<file path="config.mk">
export PLATFORM = ihp-sg13g2
export DESIGN_NAME = ascii_int_tokenizer
export DESIGN_NICKNAME = d
export VERILOG_FILES = /design/src/rtl/ascii_num_pkg.sv /design/src/rtl/decimal_accumulator.sv /design/src/rtl/ascii_int_tokenizer.sv
export SDC_FILE = /design/constraint.sdc
export NUM_CORES = 1
export LEC_CHECK = 0
export BUFFER_PORTS_ARGS = -buffer_cell sg13g2_buf_2
export CAP_MARGIN = 40
export CORE_MARGIN = 22
export CORE_UTILIZATION = 32
export DETAILED_ROUTE_END_ITERATION = 7
export HOLD_SLACK_MARGIN = 0.02
export PLACE_DENSITY = 0.44
export SYNTH_ARGS = -nofsm -noshare
export SYNTH_HDL_FRONTEND = slang
export SYNTH_SLANG_ARGS = --single-unit
export TNS_END_PERCENT = 100
</file>
<file path="constraint.sdc">
create_clock -name clk -period 3.7 [get_ports clk]
set_clock_uncertainty 0.1 [all_clocks]
set_input_delay 0.925 -clock clk [delete_from_list [all_inputs] [get_ports clk]]
set_output_delay 0.925 -clock clk [all_outputs]
set_load 0.03 [all_outputs]
</file>
<file path="src/rtl/ascii_num_pkg.sv">
// Shared definitions for the ASCII decimal tokenizer: byte codes, the parser
// state encoding, byte classification and the signed 32-bit magnitude limits.
package ascii_num_pkg;

    localparam logic [7:0] CH_ZERO  = 8'h30;
    localparam logic [7:0] CH_NINE  = 8'h39;
    localparam logic [7:0] CH_MINUS = 8'h2D;
    localparam logic [7:0] CH_SPACE = 8'h20;
    localparam logic [7:0] CH_COMMA = 8'h2C;
    localparam logic [7:0] CH_TAB   = 8'h09;
    localparam logic [7:0] CH_CR    = 8'h0D;
    localparam logic [7:0] CH_LF    = 8'h0A;
    localparam logic [7:0] CH_SEMI  = 8'h3B;

    // Largest positive int32 magnitude and magnitude of the most negative int32
    localparam logic [31:0] INT32_POS_MAX = 32'h7FFF_FFFF;
    localparam logic [31:0] INT32_NEG_MAG = 32'h8000_0000;

    typedef enum logic [2:0] {
        S_IDLE = 3'd0,
        S_NEG  = 3'd1,
        S_NUM  = 3'd2,
        S_SKIP = 3'd3,
        S_DONE = 3'd4
    } tok_state_t;

    typedef enum logic [2:0] {
        C_DIGIT   = 3'd0,
        C_MINUS   = 3'd1,
        C_SEP     = 3'd2,
        C_TERM    = 3'd3,
        C_ILLEGAL = 3'd4
    } tok_class_t;

    // Map an input byte onto the small set of classes the parser reacts to
    function automatic tok_class_t classify(input logic [7:0] b);
        tok_class_t c;
        if ((b >= CH_ZERO) && (b <= CH_NINE)) begin
            c = C_DIGIT;
        end else if (b == CH_MINUS) begin
            c = C_MINUS;
        end else if ((b == CH_SPACE) || (b == CH_COMMA) || (b == CH_TAB) || (b == CH_CR)) begin
            c = C_SEP;
        end else if ((b == CH_LF) || (b == CH_SEMI)) begin
            c = C_TERM;
        end else begin
            c = C_ILLEGAL;
        end
        return c;
    endfunction

endpackage

</file>
<file path="src/rtl/decimal_accumulator.sv">
// Combinational decimal step: next_acc = acc*10 + digit.
// With ASCII_TOKEN_OVERFLOW_DETECT_EN defined the result saturates at the
// int32 magnitude limit for the token's sign and flags overflow; otherwise the
// magnitude wraps modulo 2^32 and overflow is always 0.
module decimal_accumulator
    import ascii_num_pkg::*;
(
    input  logic [31:0] acc,
    input  logic [3:0]  digit,
    input  logic        neg,
    output logic [31:0] next_acc,
    output logic        overflow
);

    logic [35:0] acc_w_s;
    logic [35:0] prod_s;

    // Widen so the x10 product of any in-range magnitude is exact
    assign acc_w_s = {4'd0, acc};
    assign prod_s  = (acc_w_s << 3) + (acc_w_s << 1) + {32'd0, digit};

`ifdef ASCII_TOKEN_OVERFLOW_DETECT_EN
    logic [35:0] limit_s;

    assign limit_s = neg ? {4'd0, INT32_NEG_MAG} : {4'd0, INT32_POS_MAX};

    // Clamp to the sign-dependent limit; once clamped, further digits keep it there
    always_comb begin
        if (prod_s > limit_s) begin
            next_acc = limit_s[31:0];
            overflow = 1'b1;
        end else begin
            next_acc = prod_s[31:0];
            overflow = 1'b0;
        end
    end
`else
    logic unused_s;

    assign unused_s = ^{neg, prod_s[35:32]};

    // Plain modulo-2^32 accumulation
    always_comb begin
        next_acc = prod_s[31:0];
        overflow = 1'b0;
    end
`endif

endmodule

</file>
<file path="src/rtl/ascii_int_tokenizer.sv">
// ASCII decimal integer tokenizer feeding the RAM write controller.
// Parses whitespace/comma separated signed integers terminated by LF or ';',
// emitting one registered data_valid pulse per token, a running token count
// and a parse_done level. The frame is re-armed with a clear pulse in S_DONE.
// MAX_TOKENS must not exceed 2**COUNT_W - 1.
// Optional: ASCII_TOKEN_OVERFLOW_DETECT_EN enables magnitude saturation and
// the sticky err_overflow flag (tied 0 when undefined).
module ascii_int_tokenizer
    import ascii_num_pkg::*;
#(
    parameter int COUNT_W    = 11,
    parameter int MAX_TOKENS = 2047
) (
    input  logic               clk,
    input  logic               rst_n,
    input  logic [7:0]         rx_data,
    input  logic               rx_valid,
    output logic               rx_ready,
    input  logic               clear,
    output logic [31:0]        data_out,
    output logic               data_valid,
    output logic [COUNT_W-1:0] total_count,
    output logic               parse_done,
    output logic               err_format,
    output logic               err_overflow
);

    tok_state_t  state_r;
    tok_state_t  state_next_s;
    tok_class_t  class_s;
    logic        accept_s;
    logic [3:0]  digit_s;
    logic [31:0] acc_r;
    logic        neg_r;
    logic [31:0] acc_next_s;
    logic        acc_ovf_s;
    logic [31:0] emit_value_s;
    logic        cap_hit_s;

    // Control decode outputs
    logic        acc_load_s;
    logic        acc_neg_s;
    logic        acc_step_s;
    logic        emit_s;
    logic        err_fmt_set_s;
    logic        ovf_set_s;
    logic        clear_frame_s;

    assign accept_s     = rx_valid && rx_ready;
    assign class_s      = classify(rx_data);
    assign digit_s      = rx_data[3:0];
    assign cap_hit_s    = (total_count == COUNT_W'(MAX_TOKENS));
    assign emit_value_s = neg_r ? (32'd0 - acc_r) : acc_r;

    decimal_accumulator u_acc (
        .acc      (acc_r),
        .digit    (digit_s),
        .neg      (neg_r),
        .next_acc (acc_next_s),
        .overflow (acc_ovf_s)
    );

    // Parser state register
    always_ff @(posedge clk or negedge rst_n) begin
        if (!rst_n) begin
            state_r <= S_IDLE;
        end else begin
            state_r <= state_next_s;
        end
    end

    // Next-state selection from current state and accepted byte class
    always_comb begin
        state_next_s = state_r;
        case (state_r)
            S_IDLE: begin
                if (accept_s) begin
                    case (class_s)
                        C_DIGIT: state_next_s = S_NUM;
                        C_MINUS: state_next_s = S_NEG;
                        C_SEP:   state_next_s = S_IDLE;
                        C_TERM:  state_next_s = S_DONE;
                        default: state_next_s = S_SKIP;
                    endcase
                end else begin
                    state_next_s = state_r;
                end
            end
            S_NEG, S_NUM: begin
                if (accept_s) begin
                    case (class_s)
                        C_DIGIT: state_next_s = S_NUM;
                        C_SEP:   state_next_s = S_IDLE;
                        C_TERM:  state_next_s = S_DONE;
                        default: state_next_s = S_SKIP;
                    endcase
                end else begin
                    state_next_s = state_r;
                end
            end
            S_SKIP: begin
                if (accept_s) begin
                    case (class_s)
                        C_SEP:   state_next_s = S_IDLE;
                        C_TERM:  state_next_s = S_DONE;
                        default: state_next_s = S_SKIP;
                    endcase
                end else begin
                    state_next_s = state_r;
                end
            end
            S_DONE: begin
                if (clear) begin
                    state_next_s = S_IDLE;
                end else begin
                    state_next_s = S_DONE;
                end
            end
            default: state_next_s = S_IDLE;
        endcase
    end

    // Datapath control decode: accumulator moves, token emission, error raising
    always_comb begin
        acc_load_s    = 1'b0;
        acc_neg_s     = 1'b0;
        acc_step_s    = 1'b0;
        emit_s        = 1'b0;
        err_fmt_set_s = 1'b0;
        ovf_set_s     = 1'b0;
        clear_frame_s = 1'b0;
        case (state_r)
            S_IDLE: begin
                if (accept_s) begin
                    case (class_s)
                        C_DIGIT:   acc_load_s    = 1'b1;
                        C_ILLEGAL: err_fmt_set_s = 1'b1;
                        default:   acc_load_s    = 1'b0;
                    endcase
                end else begin
                    acc_load_s = 1'b0;
                end
            end
            S_NEG: begin
                if (accept_s) begin
                    case (class_s)
                        C_DIGIT: begin
                            acc_load_s = 1'b1;
                            acc_neg_s  = 1'b1;
                        end
                        default: err_fmt_set_s = 1'b1;
                    endcase
                end else begin
                    acc_load_s = 1'b0;
                end
            end
            S_NUM: begin
                if (accept_s) begin
                    case (class_s)
                        C_DIGIT: begin
                            acc_step_s = 1'b1;
                            ovf_set_s  = acc_ovf_s;
                        end
                        C_SEP, C_TERM: begin
                            if (cap_hit_s) begin
                                err_fmt_set_s = 1'b1;
                            end else begin
                                emit_s = 1'b1;
                            end
                        end
                        default: err_fmt_set_s = 1'b1;
                    endcase
                end else begin
                    acc_step_s = 1'b0;
                end
            end
            S_DONE: begin
                if (clear) begin
                    clear_frame_s = 1'b1;
                end else begin
                    clear_frame_s = 1'b0;
                end
            end
            default: clear_frame_s = 1'b0;
        endcase
    end

    // Registered handshake and frame-status levels derived from the next state
    always_ff @(posedge clk or negedge rst_n) begin
        if (!rst_n) begin
            rx_ready   <= 1'b1;
            parse_done <= 1'b0;
        end else begin
            rx_ready   <= (state_next_s != S_DONE);
            parse_done <= (state_next_s == S_DONE);
        end
    end

    // Magnitude accumulator and sign of the token in progress
    always_ff @(posedge clk or negedge rst_n) begin
        if (!rst_n) begin
            acc_r <= 32'd0;
            neg_r <= 1'b0;
        end else if (clear_frame_s) begin
            acc_r <= 32'd0;
            neg_r <= 1'b0;
        end else if (acc_load_s) begin
            acc_r <= {28'd0, digit_s};
            neg_r <= acc_neg_s;
        end else if (acc_step_s) begin
            acc_r <= acc_next_s;
        end
    end

    // Token output register: one-cycle valid pulse, value held between tokens
    always_ff @(posedge clk or negedge rst_n) begin
        if (!rst_n) begin
            data_out   <= 32'd0;
            data_valid <= 1'b0;
        end else begin
            data_valid <= emit_s;
            if (emit_s) begin
                data_out <= emit_value_s;
            end
        end
    end

    // Per-frame token counter, stepped together with data_valid
    always_ff @(posedge clk or negedge rst_n) begin
        if (!rst_n) begin
            total_count <= '0;
        end else if (clear_frame_s) begin
            total_count <= '0;
        end else if (emit_s) begin
            total_count <= total_count + COUNT_W'(1);
        end
    end

    // Sticky malformed-token flag, cleared only when a new frame starts
    always_ff @(posedge clk or negedge rst_n) begin
        if (!rst_n) begin
            err_format <= 1'b0;
        end else if (clear_frame_s) begin
            err_format <= 1'b0;
        end else if (err_fmt_set_s) begin
            err_format <= 1'b1;
        end
    end

`ifdef ASCII_TOKEN_OVERFLOW_DETECT_EN
    // Sticky magnitude-overflow flag, cleared only when a new frame starts
    always_ff @(posedge clk or negedge rst_n) begin
        if (!rst_n) begin
            err_overflow <= 1'b0;
        end else if (clear_frame_s) begin
            err_overflow <= 1'b0;
        end else if (ovf_set_s) begin
            err_overflow <= 1'b1;
        end
    end
`else
    logic unused_ovf_s;

    assign unused_ovf_s = acc_ovf_s ^ ovf_set_s;
    assign err_overflow = 1'b0;
`endif

endmodule

</file>
Word level (Yosys, flattened, before mapping)
Cells that the tools add are included. Widths: inputs -> output; s select.

Output and inout port bits: 48. Register bits after elaboration: 83. Input port bits: 12.

Reduce and logical (&&, ||, !) cells: 15. $lt $le $gt $ge: 2. Equal/unequal tests: 18. $add $sub $neg: 4. Muxes and demuxes: 41.

Operators by type and width (count): $mux 32 (4); $add 32x32->32 (1); $add 32x4->32 (1); $eq 8x6->1 const B (4); $sub 1x32->32 const A (1); $eq 8x4->1 const B (3); $mux 3 (8); $pmux 3 s4 (2); $mux 11 (2); $mux 1 (21); $eq 3x2->1 const B (4); $add 11x1->11 const B (1); $eq 11x11->1 const B (1); $eq 3x3->1 const B (3); $pmux 3 s3 (1); $ge 8x6->1 const B (1); $le 8x6->1 const B (1); $eq 3x1->1 const B (2); $logic_not 3->1 (2); $pmux 3 s2 (1); $reduce_bool 2->1 (3); $reduce_or 2->1 (3); $logic_or 1x1->1 (4); $ne 3x3->1 const B (1); 4 further kinds (5).

Longest topological paths before layout
Gate-level depths: netlist of run 1.

Word-level depth: 14. Gate-level depth with buffers: 16. Gate-level depth less buffers: 12.

By module
Synthesis of run 1 repeated with hierarchy kept, for this count alone.

Cell total of the unflattened synthesis: 1188. Area, all modules: 14675.8 um^2.

By module, submodules not included: ascii_int_tokenizer (times used 1, cells each 482, area an instance 7849.1 um^2, sequential area each 4017.1 um^2); decimal_accumulator (times used 1, cells each 706, area an instance 6826.8 um^2, sequential area each 0.0 um^2).

Least setup slack after synthesis of run 1
Ideal clock, no wire load.

Kind: input -> register. Start point: input port rx_data[3]. End point: register acc_r[30]. Stages: 13. Path buffers: 1. Path slack: 0.858 ns. Data required time: 3.478 ns. Arrival: 2.620 ns. Cell sequence: buf_2 and2_1 a21oi_1 nand4_1 nand4_1 nand3_1 a221oi_1 o21ai_1 or3_1 a221oi_1 a21oi_2 or4_1 nand4_1.

Word-level cells in the longest chain between the ends: 13.

Ends and longest elaborated chain: start: declaration (RTL line ascii_int_tokenizer.sv:16) `input logic [7:0] rx_data,`; $eq 8x6->1 (RTL line ascii_num_pkg.sv:42) `end else if ((b == CH_SPACE) || (b == CH_COMMA) || (b == CH_TAB) || (b == CH_CR)) begin`; $logic_or 1x1->1 (3 in series) (RTL line ascii_num_pkg.sv:42); $mux 3 (RTL line ascii_num_pkg.sv:42); $mux 3 (RTL line ascii_num_pkg.sv:40) `end else if (b == CH_MINUS) begin`; $mux 3 (RTL line ascii_num_pkg.sv:38) `if ((b >= CH_ZERO) && (b <= CH_NINE)) begin`; $logic_not 3->1 (RTL line ascii_int_tokenizer.sv:135, ascii_int_tokenizer.sv:146, ascii_int_tokenizer.sv:159); $mux 1 (RTL line ascii_int_tokenizer.sv:135, ascii_int_tokenizer.sv:146, ascii_int_tokenizer.sv:159); $mux 1 (RTL line ascii_int_tokenizer.sv:145) `if (accept_s) begin`; $mux 1; $mux 32 (RTL line ascii_int_tokenizer.sv:207) `end else if (acc_load_s) begin`; $mux 32 (RTL line ascii_int_tokenizer.sv:204) `end else if (clear_frame_s) begin`; end signal: assignment (RTL line ascii_int_tokenizer.sv:208) `acc_r <= {28'd0, digit_s};`; end signal: assignment (RTL line ascii_int_tokenizer.sv:211) `acc_r <= acc_next_s;`; end: declaration (RTL line ascii_int_tokenizer.sv:33) `logic [31:0] acc_r;`.

Parallel ways exist; a longest one is shown, timed or not. The select of a mux whose other input is x is not followed. A chain may end at the register's enable or synchronous reset.

Worst setup path after layout of run 1
Ends and elaborated chain as after synthesis.

==> flow_metrics.tcl, run 1 <==
set metrics [dict create \
    seqPwrFrac 0.509 \
    syn_to_final_growth_pct 7.56 \
    avgViaCountPerCell 6.23 \
    antenna_left 0 \
    numCtsBuffers 17 \
    yosys.area.top_type "dfrbpq_1" \
    clockRootBuffer "buf_8" \
    finalMaxSlewViolations 0 \
    p_leak_nw 1760 \
    clock.fmax_mhz 333 \
    worstSkewPairLatency_ns 0.31 \
    drv_cap 0 \
    grt_pass1_wl_um 50300 \
    hold_path_class "reg -> reg" \
    ys.warnings.count 1 \
    crit_arrival_ns 3.08 \
    cp.required_ns 3.78 \
    first_pass_iters 4 \
    antenna_cells 0 \
    core-area_um2 42300 \
    fin_crit_sh 0.812 \
    switching_share 0.197 \
    power-per-cell-area_nw_per_um2 164 \
    cts_max_path_buffers 2 \
    grt_max_degree 17 \
    start_util 0.326 \
    io_buffers 58 \
    combPwrFrac 0.083 \
    ys_seq_area_frac 0.291 \
    wl_um 32200 \
    synth.distinct_cells 35 \
    syn_area_per_cell_um2 12.7 \
    clkSinkCount 82 \
    total_power_w 0.00244 \
    clock_power_share 0.409 \
    die_area_um2 63400 \
    finalHoldViolCount 0 \
    rsz0062_at_grt "false" \
    syn_nets 1101 \
    num_vias 7383 \
    synth-seq-cells 82 \
    drc 0 \
    cts_htree_levels 4 \
    synth.top_cell.area_share 0.291 \
    core.rowCount 54 \
    drt-wirelength-per-cell_um 27.2 \
    cts_resized 0 \
    path_clk_slew_ns 0.03 \
    synth_cells 1089 \
    n_fill_cell 2887 \
    layout_commonest_cell "o21ai_1" \
    cp_max_fo 7 \
    dp_hpwl_um 25200 \
    ioPinCount 60 \
    drt_iter0_drc 352 \
    antenna_found_initial 0 \
    cts_setup_buffers 0 \
    slew_headroom 0.816 \
    chipWidth_um 252 \
    drive_gt1_frac 0.0667 \
    gp_congestion 0.490 \
    critPathCaptureType "register" \
    outcome "finished, violations left" \
    grt_usage 0.0685 \
    grt_pass1_vias 7717 \
    setup_viol 0 \
    globalRouteOverflowTotal 0 \
    finalNetCount 1185 \
    path_class "in -> reg" \
    synth_area_um2 13800 \
    layout_common_cells "141 x o21ai_1, 122 x nand2_1, 116 x buf_1, 104 x nor2_1, 86 x a21oi_1" \
    violations "fanout limit" \
    power.switching_w 0.000481 \
    fin_tns_setup_ns 0 \
    fanout_violations 1 \
    tapCellCount 0 \
    die_h_um 252 \
    cp-start-kind "input port" \
    ys_top_cells_by_area "dfrbpq_1 29%, o21ai_1 9.3%, xnor2_1 8.4%, nand2_1 6.4%, a21oi_1 5.6%" \
    fin_crit_ns 3.00 \
    internal-power_w 0.00195 \
    cts_tree "done" \
    max-vdd-ir-drop_uv 3490 \
    postCtsHoldBufs 0 \
    tightest_slew_ns 0.461 \
]
stage by stage:
step                      cell area [um2]   util  instances  hold WS (ns)  setup slack (ns)
after floorplan                     13800      -       1089         0.173             0.858
after global placement              14000  0.332       1154         0.154             0.428
after detailed placement            14000  0.332       1154         0.152             0.371
after CTS                           14900  0.351       1185         0.161             0.690
after global routing                14900  0.351       1185         0.174             0.427
final                               14900  0.351       1185         0.154             0.696
power by group through the flow:
stage / registers (W) / logic [W] / clock network [W]
after global placement: 0.00125 / 0.000205 / 0
after CTS: 0.00124 / 0.000204 / 0.00102
after detailed placement: 0.00125 / 0.000203 / 0
after global routing: 0.00124 / 0.000226 / 0.00107
after floorplan: 0.00126 / 0.000130 / 0
final: 0.00124 / 0.000201 / 0.000996
metal layers:
| metal | wire length (um) | GRT usage |
|---|---|---|
| Metal5 | 10 | 0 |
| Metal2 | 16600 | 0.163 |
| Metal4 | 678 | 0.000489 |
| Metal3 | 14900 | 0.116 |
registers in the layout, indices dropped and copies added, names as in the netlist:
name         count
acc_r           32
data_out        32
total_count     11
state_r          2
data_valid       1
err_format       1
neg_r            1
parse_done       1
rx_ready         1
Yosys cell counts:
cell type	count
a21oi_1	86
buf_2	17
dfrbpq_1	82
nand3_1	44
or3_1	6
a22oi_1	22
inv_1	41
mux2_1	4
nor2b_1	22
buf_8	10
xor2_1	47
a21o_1	16
nor4_2	1
and3_1	4
buf_4	12
tielo	1
and4_1	2
nand2_1	122
nand3b_1	8
o21ai_1	141
or4_1	2
nor3_1	23
and2_1	32
or2_1	15
xnor2_1	80
a221oi_1	16
buf_1	68
inv_2	1
nor2_1	104
nand2b_1	31
nor4_1	8
buf_16	2
a21o_2	1
nand4_1	17
a21oi_2	1
final timing paths:
check / startpoint / to / slack [ns] / depth (start not counted)
max reg2reg: acc_r[2] / acc_r[30] / 0.73 / 15
max: rx_data[3] / acc_r[30] / 0.70 / 14
min reg2reg: parse_done / state_r[0] / 0.15 / 1
min in group asynchronous: rst_n / acc_r[1] / 0.77 / 1
min: parse_done / state_r[0] / 0.15 / 1
max in group asynchronous: rst_n / data_out[14] / 2.00 / 4
worst max-delay path, cell delays in order:
cell      delay (ns)
buf_2           0.10
buf_1           0.13
a21oi_1         0.08
a221oi_1        0.14
o21ai_1         0.10
nand4_1         0.10
nand3_1         0.15
a221oi_1        0.32
o21ai_1         0.15
or3_1           0.18
a221oi_1        0.32
a21oi_2         0.14
or4_1           0.20
nand4_1         0.05
area by class of cell:
| type | instances | area, um2 | share of cell area |
|---|---|---|---|
| sequential | 82 | 4020 | 0.270 |
| clock inverter | 14 | 76.2 | 0.00513 |
| inverter | 42 | 230 | 0.0155 |
| clock buffer | 17 | 749 | 0.0504 |
| timing repair buffer | 174 | 1370 | 0.0920 |
| tie | 1 | 7.26 | 0.000488 |
| multi-input combinational | 855 | 8420 | 0.566 |
kinds of logic after synthesis:
logic type	after synthesis	synth area share
AND/OR/NAND/NOR	441	0.270
flip-flops	82	0.291
AO/OA/AOI/OAI	283	0.200
other	1	0.000525
XOR/XNOR	127	0.133
buffers and inverters	151	0.0998
multiplexers	4	0.00525
No activity file was read; power rests on OpenSTA's default activity.
==> inputs of run 2 (changes only) <==
Clock period 3.7 ns to 3.13 ns, I/O delays scaled along.
==> run 2 against run 1 <==
  * The flow still finishes with violations (fanout limit)
  * Final cell count increased by 0.84%
  * First-iteration DRC count increased by 1.7%
  * Clock-buffer cell count unchanged
  * Register-to-register slack got worse by 0.32 ns
  * Largest cell class unchanged
==> flow_metrics.tcl, run 2 (synthesis results as in run 1) <==
set metrics [dict create \
    outcome "finished, violations left" \
    violations "fanout limit" \
    cp_max_fo 8 \
    cts_setup_buffers 0 \
    fin_crit_ns 2.74 \
    grt_pass1_wl_um 50300 \
    numCtsBuffers 17 \
    start_util 0.326 \
    grt_usage 0.0687 \
    cts_htree_levels 4 \
    path_class "in -> reg" \
    syn_to_final_growth_pct 8.50 \
    total_power_w 0.00289 \
    worstSkewPairLatency_ns 0.32 \
    cp-start-kind "input port" \
    grt_pass1_vias 7657 \
    die_area_um2 63400 \
    path_common_cell "nand4_1" \
    n_fill_cell 2872 \
    num_vias 7445 \
    routed-wl-metal4_um 386 \
    ioPinCount 60 \
    clock.fmax_mhz 366 \
    layout_common_cells "141 x o21ai_1, 122 x nand2_1, 109 x buf_1, 104 x nor2_1, 86 x a21oi_1" \
    first_pass_iters 4 \
    drive_gt1_frac 0.0803 \
    antenna_found_initial 0 \
    drv_cap 0 \
    metal2Wirelength_um 16900 \
    grt_max_degree 17 \
    drt_iter0_drc 358 \
    max-vdd-ir-drop_uv 5760 \
    fin_crit_sh 0.874 \
    tightest_slew_ns 0.356 \
    cts_tree "done" \
    final_util 0.354 \
    setup_viol 0 \
    gp_congestion 0.489 \
    grt_use_metal2 0.164 \
    slew_headroom 0.858 \
    cts_resized 0 \
    antenna_cells 0 \
    dp_hpwl_um 25300 \
    rsz0062_at_grt "false" \
    busiest_layer "Metal2" \
    globalRouteOverflowTotal 0 \
    finalHoldViolCount 0 \
    hold_path_class "reg -> reg" \
    power-per-cell-area_nw_per_um2 193 \
    path_clk_slew_ns 0.03 \
    path_cells "buf_2, inv_1, nand4_1, nand4_1, nand4_1, nand3_1, a221oi_1, o21ai_1, or3_1, a221oi_1, a21oi_2, or4_1, nand4_1" \
    core.rowCount 54 \
    critPathCaptureType "register" \
    crit_buf_inv 2 \
    drc 0 \
    slowest_delay_ns 0.32 \
    antenna_left 0 \
    finalMaxSlewViolations 0 \
    clockRootBuffer "buf_8" \
    die_h_um 252 \
    fanout_violations 1 \
    p_leak_nw 1760 \
    cp.required_ns 3.21 \
    largestRegisters "acc_r (32), data_out (32), total_count (11)" \
    crit_arrival_ns 2.82 \
    use_metal4 0 \
    io_buffers 58 \
    layout_commonest_cell "o21ai_1" \
    avgViaCountPerCell 6.23 \
    grtUsagemetal3 0.115 \
    path_delay_family "compound AO/OA/AOI/OAI gates" \
    finalNetCount 1195 \
    postCtsHoldBufs 0 \
    core-area_um2 42300 \
    routed-wl-metal3_um 15000 \
    crit_slowest_cell "a221oi_1" \
    drt-wirelength-per-cell_um 27.0 \
    tapCellCount 0 \
    clkSinkCount 82 \
    wl_um 32300 \
    fin_tns_setup_ns 0 \
    chipWidth_um 252 \
    cts_max_path_buffers 2 \
]
## run 2: layer usage
metal	vias up	part of all wire
Metal1	3919	-
Metal2	3438	0.52
Metal3	88	0.46
Metal4	0	0.012
Metal5	-	0
## run 2: final timing paths
kind	start	endpoint	slack (ns)	cells after the start
min reg2reg	err_format	err_format	0.20	2
max in group asynchronous	rst_n	acc_r[21]	1.67	3
min	err_format	err_format	0.20	2
max	rx_data[3]	acc_r[30]	0.39	13
max reg2reg	acc_r[11]	acc_r[30]	0.41	13
min in group asynchronous	rst_n	rx_ready	0.63	1
## run 2: final cells by class
class | instances | area [um2] | area share
Clock inverter | 14 | 76.2 | 0.00508
Clock buffer | 17 | 749 | 0.0500
Inverter | 42 | 230 | 0.0154
Timing Repair Buffer | 184 | 1500 | 0.0998
Multi-Input combinational cell | 855 | 8420 | 0.561
Tie cell | 1 | 7.26 | 0.000484
Sequential cell | 82 | 4020 | 0.268
## run 2: where the power goes
part / internal (W) / total, W / switching (W)
clock: 0.000780 / 0.00119 / 0.000405
combinational: 0.0000857 / 0.000240 / 0.000154
sequential: 0.00145 / 0.00147 / 0.0000179
total: 0.00232 / 0.00289 / 0.000577
## run 2: through the flow
stage	setup slack, ns	std cells	area [um2]	hold WS [ns]
floorplan	0.431	1089	13800	0.173
global placement	0.124	1164	14200	0.189
detailed placement	0.0621	1164	14200	0.192
CTS	0.361	1195	15000	0.204
global route	0.0428	1195	15000	0.213
finish	0.395	1195	15000	0.198
## run 2: worst reg2reg max path: stages (launching register included)
cell	delay (ns)
dfrbpq_1	0.24
buf_2	0.15
o21ai_1	0.10
a21oi_1	0.08
a21o_2	0.17
nor4_2	0.23
a221oi_1	0.20
a221oi_1	0.31
o21ai_1	0.14
or3_1	0.18
a221oi_1	0.32
a21oi_2	0.14
or4_1	0.20
nand4_1	0.05
==> inputs of run 3 (changes only) <==
Settings changed: CELL_PAD_IN_SITES_DETAIL_PLACEMENT set to 0, CELL_PAD_IN_SITES_GLOBAL_PLACEMENT set to 1, PLACE_DENSITY 0.44 to 0.62.
==> run 3 against run 2 <==
  * The run still ends with fanout limit unresolved
  * Power fell by 1.0%
  * Final cell count is the same
  * Combinational power shrank 2%
  * Flip-flop and latch count unchanged
  * Register-to-register slack worse by 0.06 ns
  * Die area did not move
  * Via count about the same
  * Critical path depth up 1
  * Core utilization fell by 0.060 points
  * Critical endpoint unchanged
  * Highest routed layer unchanged
==> flow_metrics.tcl, run 3 (synthesis results as in run 1) <==
set metrics [dict create \
    metal2Wirelength_um 17000 \
    final_util 0.354 \
    io_buffers 58 \
    fin_tns_setup_ns 0 \
    fin_crit_sh 0.888 \
    cp-start-kind "register" \
    grt_max_degree 17 \
    syn_to_final_growth_pct 8.31 \
    layout_common_cells "141 x o21ai_1, 122 x nand2_1, 117 x buf_1, 104 x nor2_1, 86 x a21oi_1" \
    dp_hpwl_um 25000 \
    critPathCaptureType "register" \
    antenna_left 0 \
    wl_um 31400 \
    drt_iter0_drc 335 \
    cts_resized 0 \
    antenna_cells 0 \
    drc 0 \
    cts_htree_levels 4 \
    path_clk_slew_ns 0.03 \
    cts_setup_buffers 0 \
    fin_crit_ns 2.78 \
    rsz0062_at_grt "false" \
    drt-wirelength-per-cell_um 26.3 \
    finalNetCount 1195 \
    worstSkewPairLatency_ns 0.30 \
    gp_congestion 0.486 \
    hold_path_class "reg -> reg" \
    chipWidth_um 252 \
    place_area_um2 14100 \
    r2r_slack_ns 0.35 \
    fanout_violations 1 \
    clkSinkCount 82 \
    tightest_slew_ns 0.404 \
    numPlacedInstances 1164 \
    core.rowCount 54 \
    outcome "finished, violations left" \
    crit_arrival_ns 2.86 \
    die_h_um 252 \
    tapCellCount 0 \
    ioPinCount 60 \
    num_vias 7452 \
    antenna_found_initial 0 \
    grt_pass1_vias 7813 \
    cp.required_ns 3.21 \
    die_area_um2 63400 \
    first_pass_iters 4 \
    finalMaxSlewViolations 0 \
    core-area_um2 42300 \
    power-per-cell-area_nw_per_um2 191 \
    violations "fanout limit" \
    clockRootBuffer "buf_8" \
    n_fill_cell 2871 \
    routed-wl-metal4_um 509 \
    start_util 0.326 \
    avgViaCountPerCell 6.24 \
    layout_commonest_cell "o21ai_1" \
    routed-wl-metal3_um 13900 \
    grt_pass1_wl_um 49900 \
    final_cell_count_no_fill 1195 \
    cts_max_path_buffers 2 \
    drive_gt1_frac 0.0736 \
    clock.fmax_mhz 360 \
    final_area_um2 15000 \
    largestRegisters "acc_r (32), data_out (32), total_count (11)" \
    p_leak_nw 1760 \
    grt_usage 0.0669 \
    drv_cap 0 \
    slew_headroom 0.839 \
    globalRouteOverflowTotal 0 \
    numCtsBuffers 17 \
    cp_max_fo 7 \
    finalHoldViolCount 0 \
    path_class "reg -> reg" \
    postCtsHoldBufs 0 \
    setup_viol 0 \
    max-vdd-ir-drop_uv 8200 \
    cts_tree "done" \
]
[run 3: cell count changes in the layout (fill, tap and decap cells not counted)]
cell / previous run / this run
buf_1: 109 / 117
buf_4: 2 / 0
buf_2: 72 / 66
[run 3: layer usage]
metal,GRT usage,part of all wire
Metal5,0,0
Metal3,0.109,0.44
Metal4,0.000698,0.016
Metal2,0.164,0.54
[run 3: final cells by class]
type	count	area, um2	area share
multi-input cells	855	8420	0.562
flip-flops and latches	82	4020	0.268
repair buffers	184	1470	0.0983
clock buffers	17	749	0.0501
inverters	42	230	0.0154
clock inverters	14	76.2	0.00509
tie cells	1	7.26	0.000485
[run 3: final timing paths]
| kind | startpoint | endpoint | depth (start not counted) |
|---|---|---|---|
| min | err_format | err_format | 2 |
| max in group asynchronous | rst_n | acc_r[8] | 4 |
| max reg2reg | acc_r[2] | acc_r[30] | 14 |
| max | acc_r[2] | acc_r[30] | 14 |
| min reg2reg | err_format | err_format | 2 |
| min in group asynchronous | rst_n | acc_r[27] | 1 |
[run 3: power breakdown]
part	internal, W	switching (W)
Clock	0.000778	0.000382
Sequential	0.00145	0.0000166
Combinational	0.0000825	0.000153
Total	0.00231	0.000551
[run 3: critical path, cell delays in order (launching register included)]
cell	delay, ns
dfrbpq_1	0.23
buf_1	0.16
buf_1	0.17
xor2_1	0.16
nand2_1	0.07
nand3_1	0.10
a22oi_1	0.18
nand3_1	0.18
a221oi_1	0.31
o21ai_1	0.14
or3_1	0.18
a221oi_1	0.31
a21oi_2	0.14
or4_1	0.20
nand4_1	0.04
[run 3: through the flow]
| step | power [W] | worst slack [ns] | hold WS, ns |
|---|---|---|---|
| after detailed placement | 0.00172 | 0.0929 | 0.176 |
| after CTS | 0.00290 | 0.360 | 0.185 |
| after global placement | 0.00172 | 0.141 | 0.173 |
| after floorplan | 0.00165 | 0.431 | 0.173 |
| final | 0.00286 | 0.350 | 0.180 |
| after global routing | 0.00296 | 0.134 | 0.195 |
